--- config.mk ---
export PLATFORM = ihp-sg13g2
export DESIGN_NAME = onehot_event_decoder
export DESIGN_NICKNAME = d
export VERILOG_FILES = /design/src/rtl/onehot_event_decoder.sv
export SDC_FILE = /design/constraint.sdc
export NUM_CORES = 1
export LEC_CHECK = 0
export BUFFER_PORTS_ARGS = -buffer_cell sg13g2_buf_1
export CORE_AREA = 17 17 80 83
export CTS_CLUSTER_DIAMETER = 80
export CTS_CLUSTER_SIZE = 7
export DETAILED_ROUTE_END_ITERATION = 16
export DIE_AREA = 0 0 97 100
export GPL_ROUTABILITY_DRIVEN = 0
export PLACE_DENSITY = 0.71
export SYNTH_ARGS = -nofsm -noshare
export SYNTH_HDL_FRONTEND = slang
export SYNTH_SLANG_ARGS = --single-unit
export TNS_END_PERCENT = 1
--- constraint.sdc ---
create_clock -name clk -period 1.1 [get_ports clk]
set_input_delay 0.11 -clock clk [delete_from_list [all_inputs] [get_ports clk]]
set_output_delay 0.11 -clock clk [all_outputs]
set_load 0.005 [all_outputs]
--- src/rtl/onehot_event_decoder.sv ---
// ---------------------------------------------------------------------------
// onehot_event_decoder
//
// Purpose:
//   Sequential inverse of the 4-input priority encoder. It accepts an encoded
//   index plus the encoder's valid flag over a valid/ready handshake. It then
//   regenerates the matching one-hot strobe for HOLD cycles. Downstream logic
//   uses the strobe as a per-line enable, for example an interrupt ack or a
//   channel select. Back-to-back events follow each other with no idle cycle
//   between strobes.
//
// Parameters:
//   IDX_W  encoded index width; OUT_W = 2**IDX_W strobe lines
//   HOLD   cycles each strobe stays asserted (1..255)
//   CNT_W  width of each per-line event counter
//
// Ports:
//   clk         rising-edge clock
//   rst_n       asynchronous active-low reset
//   in_valid    upstream offers an event
//   in_ready    block can accept this cycle (from state only)
//   in_code     encoded index
//   in_v        encoder valid flag; 0 = "no line active"
//   out_onehot  registered one-hot strobe
//   out_valid   registered, high while a strobe is driven
//   out_idx     registered copy of the strobed index
//   cnt_clr     synchronous clear of all event counters
//   evt_cnt     flattened per-line counters, line k at [k*CNT_W +: CNT_W]
//
// Build option:
//   ONEHOT_DEC_CNT_EN  when defined, builds saturating per-line event
//                      counters. When undefined, evt_cnt is tied to 0 and
//                      cnt_clr is ignored.
// ---------------------------------------------------------------------------
module onehot_event_decoder #(
  parameter int IDX_W = 2,
  parameter int HOLD  = 1,
  parameter int CNT_W = 8
) (
  input  logic                          clk,
  input  logic                          rst_n,
  input  logic                          in_valid,
  output logic                          in_ready,
  input  logic [IDX_W-1:0]              in_code,
  input  logic                          in_v,
  output logic [(2**IDX_W)-1:0]         out_onehot,
  output logic                          out_valid,
  output logic [IDX_W-1:0]              out_idx,
  input  logic                          cnt_clr,
  output logic [(2**IDX_W)*CNT_W-1:0]   evt_cnt
);

  localparam int OUT_W = 2**IDX_W;
  localparam logic [7:0] HOLD_LAST = 8'(HOLD - 1);

  typedef enum logic {
    S_IDLE = 1'b0,
    S_HOLD = 1'b1
  } state_t;

  state_t            state;
  state_t            state_nx;
  logic [7:0]        hold_cnt;
  logic [7:0]        hold_cnt_nx;
  logic [OUT_W-1:0]  onehot_nx;
  logic              valid_nx;
  logic [IDX_W-1:0]  idx_nx;
  logic              accept;
  logic              accept_evt;

  function automatic logic [OUT_W-1:0] decode(input logic [IDX_W-1:0] code);
    logic [OUT_W-1:0] r;
    r       = '0;
    r[code] = 1'b1;
    return r;
  endfunction

  // in_ready depends only on state and reset, so it has no combinational
  // path from in_valid.
  assign in_ready   = rst_n && ((state == S_IDLE) || (hold_cnt == 8'd0));
  assign accept     = in_valid && in_ready;
  assign accept_evt = accept && in_v;

  always_comb begin
    state_nx    = state;
    hold_cnt_nx = hold_cnt;
    onehot_nx   = out_onehot;
    valid_nx    = out_valid;
    idx_nx      = out_idx;
    case (state)
      S_IDLE: begin
        // An event with in_v=0 is consumed here and produces nothing.
        if (accept_evt) begin
          state_nx    = S_HOLD;
          hold_cnt_nx = HOLD_LAST;
          onehot_nx   = decode(in_code);
          valid_nx    = 1'b1;
          idx_nx      = in_code;
        end
      end
      S_HOLD: begin
        if (hold_cnt != 8'd0) begin
          hold_cnt_nx = hold_cnt - 8'd1;
        end else if (accept_evt) begin
          // Reload in the last cycle so consecutive strobes abut, even
          // when the new index equals the current one.
          hold_cnt_nx = HOLD_LAST;
          onehot_nx   = decode(in_code);
          valid_nx    = 1'b1;
          idx_nx      = in_code;
        end else begin
          state_nx  = S_IDLE;
          onehot_nx = '0;
          valid_nx  = 1'b0;
          idx_nx    = '0;
        end
      end
      default: begin
        state_nx    = S_IDLE;
        hold_cnt_nx = 8'd0;
        onehot_nx   = '0;
        valid_nx    = 1'b0;
        idx_nx      = '0;
      end
    endcase
  end

  // ---- strobe register stage ----
  always_ff @(posedge clk or negedge rst_n) begin
    if (!rst_n) begin
      state      <= S_IDLE;
      hold_cnt   <= 8'd0;
      out_onehot <= '0;
      out_valid  <= 1'b0;
      out_idx    <= '0;
    end else begin
      state      <= state_nx;
      hold_cnt   <= hold_cnt_nx;
      out_onehot <= onehot_nx;
      out_valid  <= valid_nx;
      out_idx    <= idx_nx;
    end
  end

`ifdef ONEHOT_DEC_CNT_EN
  logic [CNT_W-1:0] cnt_q [OUT_W];

  function automatic logic [CNT_W-1:0] sat_inc(input logic [CNT_W-1:0] c);
    return (c == {CNT_W{1'b1}}) ? c : c + CNT_W'(1);
  endfunction

  // ---- counter register stage ----
  // A clear wins over an increment in the same cycle.
  always_ff @(posedge clk or negedge rst_n) begin
    if (!rst_n) begin
      for (int k = 0; k < OUT_W; k++) cnt_q[k] <= '0;
    end else if (cnt_clr) begin
      for (int k = 0; k < OUT_W; k++) cnt_q[k] <= '0;
    end else if (accept_evt) begin
      cnt_q[in_code] <= sat_inc(cnt_q[in_code]);
    end
  end

  for (genvar g = 0; g < OUT_W; g++) begin : g_cnt
    assign evt_cnt[g*CNT_W +: CNT_W] = cnt_q[g];
  end
`else
  logic cnt_clr_unused;
  assign cnt_clr_unused = cnt_clr;
  assign evt_cnt        = '0;
`endif

endmodule

== Word level (Yosys, flattened, before mapping) ==
Cells that the tools add are included.

* Flip-flop bits (word level): 16
* Input bits: 7
* Output and inout port bits: 40
* Word-level logic and storage cells: 38

* Add/sub/neg operators: 1
* $lt $le $gt $ge: 2
* Equal/unequal tests: 2
* Mux-type cells: 19
* Bitwise operators: 1
* Reductions and logical operators: 8

{| class="wikitable"
|+ Operators with widths
! operator !! number
|-
| 8-bit two-way mux || 2
|-
| 8-bit case mux with 2 select lines || 1
|-
| 4-bit two-way mux || 3
|-
| 8-bit zero test || 1
|-
| 4-bit case mux with 2 select lines || 1
|-
| 8-bit nonzero test || 1
|-
| 8-bit by 1-bit subtractor with 8-bit output (second input constant) || 1
|-
| 2-bit two-way mux || 3
|-
| 1-bit two-way mux || 5
|-
| 1-bit logical AND || 4
|-
| 2-bit != test (second input constant) || 2
|-
| 1-bit case mux with 2 select lines || 2
|-
| 2-bit case mux with 2 select lines || 1
|-
| 2-bit by 3-bit < comparator with 1-bit output (second input constant) || 1
|-
| 1-bit demux with 2-bit select || 1
|-
| 2-bit by 1-bit >= comparator with 1-bit output (second input constant) || 1
|-
| 2-bit AND reduction || 1
|-
| 1-bit logical OR || 1
|-
| 1-bit inverter || 1
|}

== Depth between registers and ports, before layout ==
Gate-level depths: netlist of the first run.

* Word-level depth: 8
* Mapped depth: 6
* Mapped depth without buffers: 4

== Worst setup path before layout of the first run ==
No wires, ideal clock.

* Kind: flip-flop to flip-flop
* Start: register hold_cnt[2]
* End: register out_onehot[0]
* Library setup time: 0.117 ns
* Arrival: 0.898 ns
* Slack: 0.085 ns
* Cell stages (with the launch flop): 5
* Cells stage by stage: dfrbpq_1 > nor4_2 > a21oi_2 > nor4_1 > a21o_1

* Longest elaborated chain between the ends: 8

{| class="wikitable"
|+ RTL lines
! what !! line !! RTL
|-
| start: declaration || 63 || <nowiki>logic [7:0] hold_cnt;</nowiki>
|-
| start signal: assignment || 138 || <nowiki>hold_cnt <= hold_cnt_nx;</nowiki>
|-
| 8-bit zero test || 80 || <nowiki>assign in_ready = rst_n && ((state == S_IDLE) || (hold_cnt == 8'd0));</nowiki>
|-
| 1-bit logical OR || 80 ||
|-
| 1-bit logical AND || 80 ||
|-
| 1-bit logical AND || 81 || <nowiki>assign accept = in_valid && in_ready;</nowiki>
|-
| 1-bit logical AND || 82 || <nowiki>assign accept_evt = accept && in_v;</nowiki>
|-
| 4-bit two-way mux || 104 || <nowiki>end else if (accept_evt) begin</nowiki>
|-
| 4-bit two-way mux || 102 || <nowiki>if (hold_cnt != 8'd0) begin</nowiki>
|-
| 4-bit case mux with 2 select lines || 90 || <nowiki>case (state)</nowiki>
|-
| end signal: assignment || 139 || <nowiki>out_onehot <= onehot_nx;</nowiki>
|-
| end: declaration || 46 || <nowiki>output logic [(2**IDX_W)-1:0] out_onehot,</nowiki>
|}

Several ways; a longest one is shown, not always the timed one. The select of a mux whose other input is x is not followed.
A chain may end at the register's enable or synchronous reset.

== Worst setup path in the final report of the first run ==
* Start: register hold_cnt[2]
* End: output port in_ready

* Longest elaborated chain between the ends: 3

{| class="wikitable"
|+ RTL lines
! what !! line !! RTL
|-
| 8-bit zero test || 80 ||
|-
| 1-bit logical OR || 80 ||
|-
| 1-bit logical AND || 80 ||
|-
| end: declaration || 43 || <nowiki>output logic in_ready,</nowiki>
|}

Every way passes these cells.

==> results of run 1 <==
## critical path, stage by stage, from the launching register on
cell and delay, ns:
dfrbpq_2 0.19, nor4_2 0.17, buf_2 0.12, a21o_1 0.12
and2_1 0.09, buf_2 0.07
## power groups by stage
stage / Combinational [W] / Sequential, W / Clock (W)
after CTS: 0.0000364 / 0.000767 / 0.000215
final: 0.0000416 / 0.000767 / 0.000209
after global placement: 0.0000357 / 0.000777 / 0
after floorplan: 0.0000386 / 0.000778 / 0
after detailed placement: 0.0000361 / 0.000777 / 0
after global routing: 0.0000495 / 0.000766 / 0.000247
## through the flow
step                power [W]  cells  hold WS, ns  worst slack (ns)  TNS, ns
floorplan            0.000816    140        0.207            0.0850        0
global placement     0.000813    130        0.282             0.130        0
detailed placement   0.000813    130        0.285             0.122        0
CTS                   0.00102    137        0.139           0.00277        0
global route          0.00106    140        0.136           -0.0385   -0.144
finish                0.00102    140        0.144            0.0529        0
## worst min-delay path by stage
stage | startpoint | end | slack (ns)
after global routing | in_valid | state$_DFF_PN0_ | 0.14
after floorplan | rst_n | hold_cnt[0]$_DFF_PN0_ | 0.21
after global placement | hold_cnt[7]$_DFF_PN0_ | hold_cnt[7]$_DFF_PN0_ | 0.28
after detailed placement | hold_cnt[7]$_DFF_PN0_ | hold_cnt[7]$_DFF_PN0_ | 0.28
final | in_v | state$_DFF_PN0_ | 0.14
after CTS | in_valid | state$_DFF_PN0_ | 0.14
## cell families (layout without fill, tap and decap cells)
logic type / Yosys count / in the layout / share of synthesized area [%]
AO/OA/AOI/OAI: 22 / 22 / 14.7
flip-flops: 16 / 16 / 49.3
other: 1 / 32 / 0.457
buffers and inverters: 41 / 41 / 18.2
AND/OR/NAND/NOR: 29 / 29 / 17.4
## cell type report
class	count	area, um^2
Fill cell	229	1940
Sequential cell	16	786
Multi-Input combinational cell	51	513
Tie cell	32	232
Timing Repair Buffer	30	227
Clock buffer	5	45.4
Inverter	6	32.7
## metal layers
layer	routed length, um	vias to the layer above	part of all wire [%]
Metal3	1420	10	49
Metal5	0	-	0
Metal2	1400	292	49
Metal4	53	0	1.8
Metal1	-	375	-
## registers in the layout, indices dropped and copies added (netlist names)
register	count
out_valid	1
out_onehot	4
state	1
hold_cnt	8
out_idx	2
## Yosys cell counts
cell type  number  area share, %
and3_1          1           0.80
or3_1           1           0.80
nor3_1          2            1.1
a21oi_1         3            1.7
o21ai_1        10            5.7
nand2b_1        1           0.57
and2_1          3            1.7
a21o_1          8            6.4
nand2_1         6            2.7
nor4_2          1            1.4
nor4_1          5            3.4
buf_1          34             16
nand3b_1        1           0.80
tielo           1           0.46
inv_1           6            2.1
nor2_1          5            2.3
dfrbpq_1       16             49
a21oi_2         1           0.91
nand3_1         3            1.7
buf_2           1           0.57
## what timing repair did
| action | in CTS | in global routing |
|---|---|---|
| setup endpoints to repair | 1 | 3 |
| setup buffers | 2 | 3 |
| pin swaps | 1 | 2 |
| gates resized for setup | 1 | 4 |
| endpoints found under the hold margin | 0 | 0 |
==> flow_summary.json, run 1 <==
{
  "outcome": "complete, no violations",
  "number_of_global_route_vias_before_repair": 723,
  "drc_violations": 0,
  "clk_latency_worst_skew_pair_ns": 0.18,
  "power.leakage_nw": 126,
  "timing.reg2reg.setup_slack_ns": 0.06,
  "nWellTaps": 0,
  "skew_ns": 0.00461,
  "layout_commonest_cell": "tielo",
  "comb_power_share_pct": 4.1,
  "pin_count": 47,
  "ys_ff_latch": 16,
  "die_w_um": 97,
  "ys_types": 20,
  "timing.reg2reg.worst_path_depth": 6,
  "tritoncts": "built",
  "grt_util_metal3_pct": 8.01,
  "worst_setup_path_end_kind": "output pin",
  "post_synth.cell_area_avg_um2": 14.6,
  "internal_power_w": 0.000865,
  "die_h_um": 100,
  "fanout_violations": 0,
  "final_design_area_no_fill_mm2": 0.00184,
  "rsz0062_at_grt": "yes",
  "worst_slew_pin_slew_ns": 0.209,
  "post_drt_wl_per_cell_um": 20.5,
  "detailed_place.area_mm2": 0.00174,
  "pwr-share-seq_pct": 75.4,
  "placement.io_buffers": 13,
  "cts.path.max_buffers": 2,
  "p_clk_share_pct": 20.5,
  "layout_common_cells": "tielo, buf_1, dfrbpq_1, o21ai_1, buf_2",
  "cts.sinks": 16,
  "vias": 677,
  "synth.yosys.seq_area_share_pct": 49.3,
  "placement_rows": 16,
  "critPathCapture": "in_ready",
  "timing.rr.start": "hold_cnt[5]$_DFF_PN0_",
  "numCtsBuffers": 5,
  "clkSlewWorstSetupHoldPaths_ns": 0.05,
  "dieArea_mm2": 0.00970,
  "antennaDiodeCount": 0,
  "max_slew_margin_pct": 91.7,
  "area_growth_pct": 15.5,
  "grtUsageTotal_pct": 4.52,
  "grt_overflow": 0,
  "startpoint": "hold_cnt[2]$_DFF_PN0_",
  "synthCells": 109,
  "holdCritPathClass": "in -> reg",
  "finalMaxSlewViolations": 0,
  "power_density_mw_per_mm2": 554,
  "setup-violations-final": 0,
  "grt_util_metal2_pct": 10.4,
  "number_of_detailed_routing_iterations_run_before_antenna_repair": 4,
  "clock_period_minus_final_worst_setup_slack_ns": 1.05,
  "worst_path_required_ns": 0.99,
  "cts_root_buf": "buf_2",
  "use_metal4_pct": 0,
  "fin_util_pct": 48.7,
  "detail_route.wirelength_mm": 2.87,
  "max_cap_viol_count": 0,
  "grt_antenna_before_repair": 0,
  "yosysWarningCount": 1,
  "layout_cell_share_with_drive_strength_beyond_1_pct": 10.0,
  "synth_area_mm2": 0.00159,
  "clock_tree.htree_level_count": 2,
  "hold_buf_count_cts": 0,
  "global_route_wire_length_before_repair_mm": 4.44,
  "final.period_utilization_pct": 95.2,
  "worst_r2r_endpoint": "out_onehot[1]$_DFFE_PN0P_",
  "cp_max_fo": 3,
  "initial_utilization_pct": 42.1,
  "finalNetCount": 149,
  "core_area_mm2": 0.00377,
  "critical_setup_path_kind": "reg -> out",
  "hold_path_depth": 3,
  "power.ir.vdd_worst_mv": 6.59,
  "vias_per_cell": 4.84,
  "detail_route.iter0.violations": 24,
  "critPathArrivalTime_ns": 0.94,
  "switching_share_pct": 15.0,
  "grt-busiest-layer": "Metal2",
  "hold_violations": 0,
  "ant_nets": 0,
  "timing.critical_path.from_type": "flip-flop",
  "fmax_mhz": 955,
  "place_hpwl_mm": 2.36,
  "grt_start_max_net_pins": 9,
  "netSwitchingPower_w": 0.000152
}
Note: power is estimated with default switching activity, not from simulation.
==> run 2, diff against run 1 <==
CORE_AREA = not set   (was 17 17 80 83)
CORE_MARGIN = 17   (was not set)
CORE_UTILIZATION = 40   (was not set)
DIE_AREA = not set   (was 0 0 97 100)
PLACE_DENSITY = 0.7   (was 0.71)
==> flow_summary.json, run 2 (synthesis results as in run 1) <==
{
  "path_delay_family": "simple AND/OR/NAND/NOR gates",
  "timing.critical_path.cells": "nor4_2, buf_2, a21o_1, and2_1, buf_2",
  "worst_r2r_endpoint": "hold_cnt[1]$_DFF_PN0_",
  "wirelength_metal2_mm": 1.62,
  "numCtsBuffers": 5,
  "timing.critical_path.slowest_stage_cell": "dfrbpq_2",
  "vias_per_cell": 4.80,
  "antennaDiodeCount": 0,
  "netSwitchingPower_w": 0.000154,
  "detail_route.iter0.violations": 54,
  "hold_path_depth": 3,
  "worst_path_required_ns": 0.99,
  "timing.reg2reg.setup_slack_ns": 0.07,
  "finalNetCount": 150,
  "timing.reg2reg.worst_path_depth": 6,
  "switching_share_pct": 15.1,
  "timing.critical_path.from_type": "flip-flop",
  "die_h_um": 97.0,
  "global_route_wire_length_before_repair_mm": 4.60,
  "max_slew_margin_pct": 91.3,
  "number_of_global_route_vias_before_repair": 733,
  "layout_cell_share_with_drive_strength_beyond_1_pct": 8.51,
  "worst_slew_pin_slew_ns": 0.219,
  "layout_commonest_cell": "tielo",
  "number_of_detailed_routing_iterations_run_before_antenna_repair": 4,
  "cts.sinks": 16,
  "clkSlewWorstSetupHoldPaths_ns": 0.05,
  "comb_power_share_pct": 4.0,
  "grt_overflow": 0,
  "placement.io_buffers": 13,
  "max_flop_register": "hold_cnt",
  "clk_latency_worst_skew_pair_ns": 0.18,
  "grt_antenna_before_repair": 0,
  "critical_setup_path_kind": "reg -> out",
  "final.period_utilization_pct": 97.5,
  "initial_utilization_pct": 42.1,
  "placement_rows": 16,
  "layout.cells.non_filler": 141,
  "setup-violations-final": 0,
  "rsz0062_at_grt": "yes",
  "vias": 677,
  "setup_ws_ns": 0.0275,
  "nWellTaps": 0,
  "worst_setup_path_end_kind": "output pin",
  "die_w_um": 97.0,
  "power_density_mw_per_mm2": 552,
  "outcome": "complete, no violations",
  "cp_max_fo": 3,
  "clock_period_minus_final_worst_setup_slack_ns": 1.07,
  "holdCritPathClass": "in -> reg",
  "internal_power_w": 0.000865,
  "cts_root_buf": "buf_2",
  "tritoncts": "built",
  "place_ws_ns": 0.113,
  "cts.path.max_buffers": 2,
  "max_ffs_per_register": 8,
  "fmax_mhz": 932,
  "fanout_violations": 0,
  "layout_common_cells": "tielo, buf_1, dfrbpq_1, o21ai_1",
  "drc_violations": 0,
  "core_area_mm2": 0.00377,
  "finalMaxSlewViolations": 0,
  "skew_ns": 0.0100,
  "wl_metal4_um": 19,
  "pwr-share-seq_pct": 75.3,
  "topRoutingLayerUsed": "Metal4",
  "clock_tree.htree_level_count": 2,
  "critPathArrivalTime_ns": 0.96,
  "holdCritStartpoint": "in_code[1]",
  "detail_route.wirelength_mm": 2.96,
  "power.ir.vdd_worst_mv": 3.39,
  "pin_count": 47,
  "post_drt_wl_per_cell_um": 21.0,
  "critPathCapture": "in_ready",
  "dp_cells": 131,
  "grtUsageTotal_pct": 4.74,
  "worst-path-stages": 5,
  "reg.largest.list": "hold_cnt x8, out_onehot x4, out_idx x2",
  "grt_start_max_net_pins": 9,
  "startpoint": "hold_cnt[3]$_DFF_PN0_",
  "ant_nets": 0,
  "path_common_cell": "buf_2",
  "place_hpwl_mm": 2.43,
  "dieArea_mm2": 0.00942,
  "timing.rr.start": "hold_cnt[3]$_DFF_PN0_",
  "metal3WireLength_mm": 1.32,
  "p_clk_share_pct": 20.7,
  "critical_path.max_stage_delay_ns": 0.20,
  "power.leakage_nw": 124,
  "area_growth_pct": 16.2,
  "max_cap_viol_count": 0,
  "cp.buffers_inverters": 2,
  "hold_violations": 0
}
## run 2: cell count changes in the layout (fill, tap and decap cells not counted)
cell,previous run,this run
nand2_1,5,6
nand2_2,1,0
nor4_1,5,4
buf_1,25,28
buf_2,10,8
nor4_2,1,2
## run 2: repair_timing
item / in CTS / in global routing
setup buffers: 1 / 4
resized for setup: 2 / 3
hold buffers: 0 / 0
pin swaps: 1 / 1
endpoints found under the hold margin: 0 / 0
setup endpoints to repair: 1 / 4
## run 2: layer usage
metal	up-vias	GRT usage (%)
Metal1	375	-
Metal3	5	7.45
Metal2	297	12.1
Metal4	0	0
Metal5	-	0
## run 2: power groups by stage
stage | logic (W) | clock network (W) | registers (W)
finish | 0.0000409 | 0.000211 | 0.000767
global route | 0.0000499 | 0.000243 | 0.000766
CTS | 0.0000363 | 0.000216 | 0.000767
detailed placement | 0.0000362 | 0 | 0.000777
global placement | 0.0000353 | 0 | 0.000777
floorplan | 0.0000386 | 0 | 0.000778
## run 2: stage by stage
step / util (%) / hold slack (ns) / power [W] / area (um^2) / TNS [ns]
after global placement: 46.3 / 0.283 / 0.000812 / 1750 / 0
after detailed placement: 46.3 / 0.291 / 0.000813 / 1750 / 0
after global routing: 48.9 / 0.168 / 0.00106 / 1850 / -0.0666
after floorplan: - / 0.207 / 0.000816 / 1810 / 0
final: 48.9 / 0.168 / 0.00102 / 1850 / 0
after CTS: 47.8 / 0.159 / 0.00102 / 1800 / 0
## run 2: cell type report
class,count,area (um^2)
inverter,6,32.7
tie,32,232
multi-input combinational,51,521
clock buffer,5,45.4
sequential,16,786
fill,240,1930
timing repair buffer,31,230
## run 2: worst min-delay path by stage
stage | endpoint | slack [ns]
floorplan | hold_cnt[0]$_DFF_PN0_ | 0.21
global placement | hold_cnt[7]$_DFF_PN0_ | 0.28
detailed placement | hold_cnt[7]$_DFF_PN0_ | 0.29
CTS | out_onehot[1]$_DFFE_PN0P_ | 0.16
global route | out_onehot[1]$_DFFE_PN0P_ | 0.17
finish | out_onehot[1]$_DFFE_PN0P_ | 0.17
## run 2: worst register-to-register path: cells and delay by family (launching register included)
kind	cells	stage delay, ns
buffers and inverters	2	0.27
AOI/OAI and AO/OA	3	0.29
and+or+nand+nor	1	0.16
DFF	1	0.20
